### src/rtl/euclid_step_ctrl.sv
// rtl/euclid_step_ctrl.sv - sequencer for the modified-Euclidean key-equation solver
//
// Loads 2T syndromes serially into the feedback register bank, then runs
// EVAL -> EXEC -> CHECK iterations. Each iteration issues one polynomial
// operation to the GF datapath and tracks deg(R) and deg(Q). The run ends
// when deg(R) < T (success) or after MAX_STEP iterations (failure).
//
// Ports:
//   clk          rising-edge clock
//   reset        asynchronous active-high reset
//   start        begin a new codeword (sampled only in IDLE)
//   lead_r_zero  datapath flag: leading coefficient of R is zero (sampled in EVAL)
//   reg_hold     feedback mux select: 1 = hold, 0 = load/update
//   load_idx     syndrome index being loaded during LOAD
//   op           datapath op: 00 NOP, 01 REDUCE, 10 SWAP_REDUCE, 11 SHIFT
//   busy         high in every state except IDLE
//   deg_r        current degree of R
//   deg_q        current degree of Q
//   step_cnt     iterations completed
//   done         one-cycle pulse when the run ends
//   fail         run outcome, valid with done, stable until next start
module euclid_step_ctrl #(
  parameter int T        = 8,
  parameter int MAX_STEP = 2 * T,
  parameter int DW       = $clog2(2 * T + 1)
) (
  input  logic                    clk,
  input  logic                    reset,
  input  logic                    start,
  input  logic                    lead_r_zero,
  output logic                    reg_hold,
  output logic [$clog2(2*T)-1:0]  load_idx,
  output logic [1:0]              op,
  output logic                    busy,
  output logic [DW-1:0]           deg_r,
  output logic [DW-1:0]           deg_q,
  output logic [DW-1:0]           step_cnt,
  output logic                    done,
  output logic                    fail
);

  localparam int LW = $clog2(2 * T);

  localparam logic [1:0] OP_NOP    = 2'b00;
  localparam logic [1:0] OP_REDUCE = 2'b01;
  localparam logic [1:0] OP_SWAP   = 2'b10;
  localparam logic [1:0] OP_SHIFT  = 2'b11;

  localparam logic [LW-1:0] LOAD_FIRST = '0;
  localparam logic [LW-1:0] LOAD_LAST  = LW'(2 * T - 1);
  localparam logic [LW-1:0] LOAD_ONE   = LW'(1);

  localparam logic [DW-1:0] DEG_R_INIT = DW'(2 * T - 1);
  localparam logic [DW-1:0] DEG_Q_INIT = DW'(2 * T);
  localparam logic [DW-1:0] DEG_T      = DW'(T);
  localparam logic [DW-1:0] STEP_LIMIT = DW'(MAX_STEP);
  localparam logic [DW-1:0] DW_ONE     = DW'(1);

  typedef enum logic [2:0] {
    S_IDLE,
    S_LOAD,
    S_EVAL,
    S_EXEC,
    S_CHECK,
    S_DONE
  } state_t;

  state_t state;

  // All outputs are registered: each transition sets the output values
  // that belong to the state being entered.
  always_ff @(posedge clk or posedge reset) begin
    if (reset) begin
      state    <= S_IDLE;
      reg_hold <= 1'b1;
      load_idx <= LOAD_FIRST;
      op       <= OP_NOP;
      busy     <= 1'b0;
      deg_r    <= DEG_R_INIT;
      deg_q    <= DEG_Q_INIT;
      step_cnt <= '0;
      done     <= 1'b0;
      fail     <= 1'b0;
    end else begin
      done <= 1'b0;
      case (state)
        S_IDLE: begin
          reg_hold <= 1'b1;
          op       <= OP_NOP;
          busy     <= 1'b0;
          if (start) begin
            state    <= S_LOAD;
            reg_hold <= 1'b0;
            busy     <= 1'b1;
            load_idx <= LOAD_FIRST;
            deg_r    <= DEG_R_INIT;
            deg_q    <= DEG_Q_INIT;
            step_cnt <= '0;
            fail     <= 1'b0;
          end
        end

        S_LOAD: begin
          if (load_idx == LOAD_LAST) begin
            state    <= S_EVAL;
            reg_hold <= 1'b1;
            load_idx <= LOAD_FIRST;
          end else begin
            load_idx <= load_idx + LOAD_ONE;
          end
        end

        // The op register doubles as the registered decision consumed in EXEC.
        S_EVAL: begin
          state    <= S_EXEC;
          reg_hold <= 1'b0;
          if (lead_r_zero) begin
            op <= OP_SHIFT;
          end else if (deg_r < deg_q) begin
            op <= OP_SWAP;
          end else begin
            op <= OP_REDUCE;
          end
        end

        // deg_r cannot underflow: the run stops once it reaches T-1.
        S_EXEC: begin
          state    <= S_CHECK;
          reg_hold <= 1'b1;
          op       <= OP_NOP;
          step_cnt <= step_cnt + DW_ONE;
          if (op == OP_SWAP) begin
            deg_r <= deg_q - DW_ONE;
            deg_q <= deg_r;
          end else begin
            deg_r <= deg_r - DW_ONE;
          end
        end

        // Degree success wins over the step limit when both hold.
        S_CHECK: begin
          if (deg_r < DEG_T) begin
            state <= S_DONE;
            done  <= 1'b1;
            fail  <= 1'b0;
          end else if (step_cnt == STEP_LIMIT) begin
            state <= S_DONE;
            done  <= 1'b1;
            fail  <= 1'b1;
          end else begin
            state <= S_EVAL;
          end
        end

        S_DONE: begin
          state <= S_IDLE;
          busy  <= 1'b0;
        end

        default: begin
          state    <= S_IDLE;
          reg_hold <= 1'b1;
          op       <= OP_NOP;
          busy     <= 1'b0;
        end
      endcase
    end
  end

endmodule
### config.mk
export PLATFORM = ihp-sg13g2
export DESIGN_NAME = euclid_step_ctrl
export DESIGN_NICKNAME = d
export VERILOG_FILES = /design/src/rtl/euclid_step_ctrl.sv
export SDC_FILE = /design/constraint.sdc
export NUM_CORES = 1
export LEC_CHECK = 0
export ABC_AREA = 1
export BUFFER_PORTS_ARGS = -buffer_cell sg13g2_buf_2
export CELL_PAD_IN_SITES_DETAIL_PLACEMENT = 1
export CELL_PAD_IN_SITES_GLOBAL_PLACEMENT = 1
export CORE_MARGIN = 20
export CORE_UTILIZATION = 40
export CTS_BUF_LIST = sg13g2_buf_2 sg13g2_buf_4 sg13g2_buf_8
export DETAILED_ROUTE_END_ITERATION = 8
export HOLD_SLACK_MARGIN = 0.03
export PLACE_DENSITY_LB_ADDON = 0.1
export SETUP_SLACK_MARGIN = 0.3
export SLEW_MARGIN = 10
export SYNTH_ARGS = -nofsm -noshare
export SYNTH_HDL_FRONTEND = slang
export SYNTH_SLANG_ARGS = --single-unit
### constraint.sdc
create_clock -name clk -period 1.65 [get_ports clk]
set_input_delay 0 -clock clk [delete_from_list [all_inputs] [get_ports clk]]
set_output_delay 0 -clock clk [all_outputs]
set_load 0.01 [all_outputs]
Word-level counts from Yosys, hierarchy flattened:

Cells that the tools add are included.

* bits in registers: 28
* bits of input ports: 4
* logic and storage cells: 73

* add/sub/neg operators: 4
* order comparisons: 2
* eq/ne operators: 12
* mux-type cells: 31
* bitwise logic cells: 1
* reductions and logical operators: 13

Operators with widths (number)
* case mux 5 bit (2 select lines): 3
* 2-to-1 mux 5 bit: 5
* case mux 3 bit (5 select lines): 1
* 2-to-1 mux 3 bit: 4
* subtractor 5 x 1 -> 5 bit, second input constant: 2
* 2-to-1 mux 1 bit: 9
* 2-to-1 mux 4 bit: 2
* case mux 4 bit (2 select lines): 1
* AND reduction 2 bit: 4
* equality test 3 x 2 -> 1 bit, second input constant: 2
* equality test 3 bit, second input constant: 2
* inequality test 2 bit, second input constant: 3
* AND reduction 3 bit: 2
* nonzero test 2 bit: 3
* adder 5 x 1 -> 5 bit, second input constant: 1
* equality test 5 bit, second input constant: 1
* < comparator 5 x 4 -> 1 bit, second input constant: 1
* < comparator 5 bit: 1
* adder 4 x 1 -> 4 bit, second input constant: 1
* equality test 4 bit, second input constant: 1
* 2-to-1 mux 2 bit: 2
* case mux 1 bit (2 select lines): 2
* case mux 1 bit (4 select lines): 1
* case mux 2 bit (2 select lines): 1
* 8 further kinds: 8

Depth between registers and ports, before layout:

Gate-level depths: netlist of the first run.

* depth in word-level cells: 4
* depth in mapped cells: 9
* gate-level depth less buffers: 9

Worst setup path before layout of the first run:

OpenSTA, ideal clock, no wires.

* path kind: reg2reg
* start point: register state[1]
* end point: register deg_q[0]
* library setup time: 0.126 ns
* arrival time: 0.828 ns
* required time: 1.524 ns
* slack: 0.696 ns
* stages on the path, launching flop included: 6
* cells stage by stage: dfrbpq_1 > inv_4 > nor3_2 > inv_4 > o21ai_1 > o21ai_1

* cells in the longest elaborated chain, start to end: 3
* elaborated cells between the ends (all ways): 7
* those cells by class: eq/ne (3); mux (1); reduce/logical (3)

Ends and longest elaborated chain
* start, declared: RTL line 68 `state_t state;`
* start signal, assigned: RTL line 74 `state <= S_IDLE;`
* start signal, assigned: RTL line 92 `state <= S_LOAD;`
* start signal, assigned: RTL line 105 `state <= S_EVAL;`
* equality test 3 x 2 -> 1 bit or zero test 3 bit (tied branches): RTL line 86 `case (state)`
* inequality test 2 bit (no line) or nonzero test 2 bit (tied branches)
* AND reduction 3 bit (no line)
* end signal, assigned: RTL line 134 `deg_q <= deg_r;`
* end, declared: RTL line 36 `output logic [DW-1:0] deg_q,`

Parallel ways exist; a longest one is shown, timed or not.
A chain may end at the register's enable or synchronous reset.

Final worst setup path of the first run:

* start point: register op[1]
* end point: register deg_r[4]

* cells in the longest elaborated chain, start to end: 3

Ends and longest elaborated chain
* start, declared: RTL line 33 `output logic [1:0] op,`
* start signal, assigned: RTL line 77 `op <= OP_NOP;`
* start signal, assigned: RTL line 89 `op <= OP_NOP;`
* start signal, assigned: RTL line 118 `op <= OP_SHIFT;`
* equality test 2 bit: RTL line 132 `if (op == OP_SWAP) begin`
* 2-to-1 mux 5 bit: RTL line 132
* case mux 5 bit (2 select lines): RTL line 86
* end signal, assigned: RTL line 133 `deg_r <= deg_q - DW_ONE;`
* end signal, assigned: RTL line 136 `deg_r <= deg_r - DW_ONE;`
* end, declared: RTL line 35 `output logic [DW-1:0] deg_r,`

Every way passes these cells.

==> results of run 1 <==
-- through the flow --
step | cell area, um2 | hold WS, ns | util, % | std cells
after floorplan | 2611 | 0.1673 | - | 181
after global routing | 2981 | 0.09145 | 49.19 | 220
after global placement | 2908 | 0.2313 | 47.99 | 215
after CTS | 2981 | 0.06894 | 49.19 | 220
after detailed placement | 2908 | 0.2306 | 47.99 | 215
final | 2981 | 0.07647 | 49.19 | 220
-- worst paths after layout --
check,startpoint,end,slack (ns),cells after the start
max,op[1],deg_r[4],0.51,7
min,lead_r_zero,op[0],0.08,5
max reg2reg,op[1],deg_r[4],0.51,7
min reg2reg,reg_hold,reg_hold,0.30,2
max in group asynchronous,reset,done,1.20,3
min in group asynchronous,reset,step_cnt[1],0.15,2
-- cell families after synthesis --
group	after synthesis	share of synthesized area (%)
AO/OA/AOI/OAI	39	13.76
AND/OR/NAND/NOR	82	25.99
flip-flops	28	52.54
buffers and inverters	32	7.714
-- sequential cells by signal, indices dropped and copies added (netlist names) --
| signal | flops |
|---|---|
| deg_r | 5 |
| deg_q | 5 |
| busy | 1 |
| load_idx | 4 |
| reg_hold | 1 |
| state | 3 |
| done | 1 |
| op | 2 |
| step_cnt | 5 |
| fail | 1 |
-- routing by layer --
metal   vias up  global-route usage (%)
Metal2      617                   13.84
Metal1      688                       -
Metal3       17                   8.832
Metal5        -                       0
Metal4        0                       0
-- cell usage after synthesis, drive strengths merged --
cell,n,area [um2]
nor2,16,119.8
dfrbpq,28,1372
nand3b,1,12.70
and2,1,9.072
nand3,13,117.9
nand2,36,264.9
o21ai,28,254.0
inv,32,201.4
a22oi,3,32.55
nor2b,1,9.072
a21oi,8,72.58
nand2b,6,54.43
nor3,6,68.95
nand4,2,21.77
-- layout by cell type (no fill, tap or decap) --
cell type	instances
nand3_1	13
o21ai_1	28
inv_1	23
buf_1	6
nand3b_1	1
nor3_2	2
nand4_1	2
nor2_2	1
nor2_1	15
nand2_2	1
buf_2	28
a21oi_1	8
a22oi_1	3
nor3_1	4
nand2_1	35
nor2b_1	1
buf_4	5
nand2b_1	6
inv_4	3
inv_2	6
dfrbpq_1	28
and2_1	1
-- power groups by stage --
stage               clock (W)  sequential [W]  combinational, W
detailed placement          0         0.00145          0.000914
CTS                  0.000258         0.00144          0.000917
global placement            0         0.00144          0.000884
floorplan                   0         0.00146          0.000526
finish               0.000251         0.00144          0.000906
global route         0.000278         0.00146           0.00102
-- cell type report --
| cell class | instances | area, um2 |
|---|---|---|
| Inverter | 32 | 201.4 |
| Timing Repair Buffer | 34 | 297.6 |
| Multi-Input combinational cell | 121 | 1038 |
| Sequential cell | 28 | 1372 |
| Clock buffer | 5 | 72.58 |
| Fill cell | 441 | 3079 |
-- worst max-delay path: stages, from the launching register on --
cell	delay, ns
dfrbpq_1	0.24
nand2_2	0.09
buf_1	0.15
o21ai_1	0.20
nand3_1	0.17
nand2b_1	0.07
nand3_1	0.07
nand2_1	0.04
==> impl_metrics.ini, run 1 <==
[global_route]
grt_pass1_wl_mm = 8.791
grt.overflow.total = 0
grt_max_degree = 9
track_usage_pct = 5.513
first_global_vias = 1428
antenna_found_initial = 0

[detailed_routing]
top_layer_used = Metal4
wl_per_cell_um = 24.75
via_per_inst = 6.009
drc_errors = 0
drtAntennaViolNets = 0
metal2_length_mm = 2.855
routed-wl-metal4_um = 61
vias = 1322
totalWireLength_mm = 5.445
wl_metal3_mm = 2.528
drt_iter0_markers = 83
first_pass_iters = 4

[synth]
synth_area_mm2 = 0.002611
ys_ff_latch = 28
yosysSeqAreaShare_pct = 52.54
syn_nets = 185
postSynthCellCount = 181
yosysUniqueCellTypes = 19
avgSynthCellArea_um2 = 14.42
yosysWarnings = 1

[finish]
insertedDiodeCount = 0
area_growth_pct = 14.18
drive_gt1_share_pct = 20.91
fin_nets = 226

[clock_network]
cts_resized = 0
cts-htree-levels = 2
cts.path.max_buffers = 2
root_buffer = buf_4
ctsHoldBuffers = 0
cts_tree = built
insertion_delay_ns = 0.20
cts_setup_buffers = 0
cts_buffers = 5
path_clk_slew_ns = 0.05
clock_sinks = 28

[setup_path]
cp-end-kind = flop
start_kind = flop
required_ns = 1.74
critPathKind = reg2reg
cp.arrival_ns = 1.23
cp_max_fo = 8

[placement]
post-place-ws_ns = 0.5169
io_buffers = 28
hpwlAfterDp_mm = 4.380
place_congestion = 0.5011

[power]
switching_share_pct = 33.18
leakagePower_nw = 182.5
power_density_mw_per_mm2 = 870.1
power_frac_clock_pct = 9.7
p_comb_share_pct = 34.9
switchingPower_w = 0.0008607
totalPowerFinal_w = 0.002594
seqPwrFrac_pct = 55.4
p_int_w = 0.001733
ir_drop_v = 0.008300

[status]
status = complete, no violations

[sta]
timing.slew.headroom_pct = 87.03
finalSetupViolCount = 0
final_max_slew_viol_count = 0
final_hold_viol_count = 0
fin_crit_sh_pct = 69.13
setup_ws_ns = 0.5093
worst_pin_slew_ns = 0.3253
max_freq_ghz = 0.8767
fin_tns_setup_ns = 0
finalClockSkew_ns = 0.007520
post-route-min-period_ns = 1.141
drv_fanout = 0
rsz0062_at_grt = no

[floorplanning]
ios = 29
core-area_mm2 = 0.006060
nWellTaps = 0
die_area_mm2 = 0.01459
die_y_um = 120.8
row_count = 20
initial_core_util_pct = 43.08
fp.dieW_um = 120.8

[hold_path]
hp-class = in2reg

[run]
cap_violations = 0
Note: power is estimated with default switching activity, not from simulation.
==> run 2: changes to the inputs <==
- clock period: 1.65 -> 1.1 ns (I/O delays scaled with it)
==> run 2 against run 1 <==
Net effect:
- maximum frequency rose by 13%
- wire length grew 13%
- count of clock-buffer cells in the layout rose by 3
- critical path type unchanged
- largest cell class unchanged
==> impl_metrics.ini, run 2 (synthesis results as in run 1) <==
[power]
switchingPower_w = 0.001571
p_int_w = 0.003123
power_frac_clock_pct = 9.7
seqPwrFrac_pct = 46.8
power_density_mw_per_mm2 = 1293
leakagePower_nw = 141.8
p_comb_share_pct = 43.5
switching_share_pct = 33.47
ir_drop_v = 0.007712

[status]
status = complete, no violations

[setup_path]
start_kind = flop
critPathKind = reg2reg
cp-end-kind = flop
cp.arrival_ns = 1.09
cp_max_fo = 6
required_ns = 1.19

[floorplanning]
die_y_um = 120.8
nWellTaps = 0
row_count = 20
die_area_mm2 = 0.01459
initial_core_util_pct = 43.08
fp.dieW_um = 120.8
ios = 29
core-area_mm2 = 0.006060

[global_route]
grt.overflow.total = 0
first_global_vias = 1529
antenna_found_initial = 0
grt_max_degree = 9
grt_pass1_wl_mm = 9.604
track_usage_pct = 5.950

[hold_path]
hp-class = in2reg

[sta]
timing.slew.headroom_pct = 89.82
final_hold_viol_count = 0
finalClockSkew_ns = 0.007008
worst_pin_slew_ns = 0.2553
drv_fanout = 0
post-route-min-period_ns = 1.006
fin_crit_sh_pct = 91.43
max_freq_ghz = 0.9943
rsz0062_at_grt = yes
final_max_slew_viol_count = 0
fin_tns_setup_ns = 0
finalSetupViolCount = 0

[detailed_routing]
wl_metal3_mm = 2.750
drt_iter0_markers = 57
wl_per_cell_um = 23.10
totalWireLength_mm = 6.169
drc_errors = 0
drtAntennaViolNets = 0
first_pass_iters = 4
routed-wl-metal4_um = 89
via_per_inst = 5.453
vias = 1456
metal2_length_mm = 3.329

[finish]
final_cell_mix = buf_2 (40), buf_1 (35), o21ai_1 (28)
fin_nets = 270
post-route-util_pct = 59.91
instances_no_fill = 267
insertedDiodeCount = 0
area_growth_pct = 39.05
multi_input_area_mm2 = 0.001181
drive_gt1_share_pct = 43.45
largestRegisters = deg_q: 5 flops, deg_r: 5 flops, step_cnt: 5 flops
area.sequential_mm2 = 0.001401
mostFrequentLayoutCell = buf_2
fillCellCount = 440

[clock_network]
clock_sinks = 28
cts_buffers = 5
cts.path.max_buffers = 2
root_buffer = buf_4
cts_tree = built
cts-htree-levels = 2
ctsHoldBuffers = 0
path_clk_slew_ns = 0.05
insertion_delay_ns = 0.20

[placement]
place_congestion = 0.4940
hpwlAfterDp_mm = 4.332
placed_cells = 220
io_buffers = 28

[run]
cap_violations = 0
[run 2: layout make-up]
cell class                      instances  area share, %
Sequential cell                        28          38.58
Inverter                               32          5.997
Multi-Input combinational cell        121          32.53
Clock buffer                            8          2.749
Timing Repair Buffer                   78          20.14
[run 2: path summary, 6_finish.rpt]
check	from	to	slack [ns]	cells past startpoint
setup / recovery	op[0]	deg_r[4]	0.09	9
hold / removal	lead_r_zero	op[0]	0.08	5
setup reg to reg	op[0]	deg_r[4]	0.09	9
hold reg to reg	step_cnt[3]	step_cnt[3]	0.31	2
max in group asynchronous	reset	deg_q[3]	0.64	3
min in group asynchronous	reset	fail	0.13	2
[run 2: stage by stage]
stage	total power (W)	setup slack [ns]	area (um2)	hold WS, ns
after floorplan	0.003000	0.1876	2629	0.1673
after global placement	0.003536	0.08194	2963	0.2316
after detailed placement	0.003592	0.02983	2963	0.2314
after CTS	0.004481	0.1128	3473	0.06684
after global routing	0.004989	0.02040	3631	0.08473
final	0.004694	0.09427	3631	0.07579
[run 2: timing repair]
item,4_1_cts,5_1_grt
setup buffers,31,8
pin swaps,19,12
gates cloned,0,0
resized for setup,40,25
setup endpoints to repair,28,26
[run 2: layer usage]
metal	up-vias	GRT usage (%)	part of all wire, %
Metal1	784	-	-
Metal2	653	15.10	54
Metal3	19	9.407	45
Metal4	0	0	1.4
Metal5	-	0	0
[run 2: worst max-delay path, stage by stage, from the launching register on]
cell and delay (ns):
dfrbpq_2 0.21, inv_4 0.03, nand2_2 0.09, nand2_2 0.05
nand2_2 0.06, nor2_2 0.10, buf_1 0.10, nand4_1 0.12
nand3_1 0.07, nand2_1 0.05
[run 2: power groups by stage]
| stage | clock, W | combinational, W | sequential [W] |
|---|---|---|---|
| after floorplan | 0 | 0.000798 | 0.00220 |
| after global placement | 0 | 0.00135 | 0.00219 |
| after detailed placement | 0 | 0.00139 | 0.00220 |
| after CTS | 0.000467 | 0.00184 | 0.00217 |
| after global routing | 0.000496 | 0.00226 | 0.00223 |
| final | 0.000455 | 0.00204 | 0.00220 |
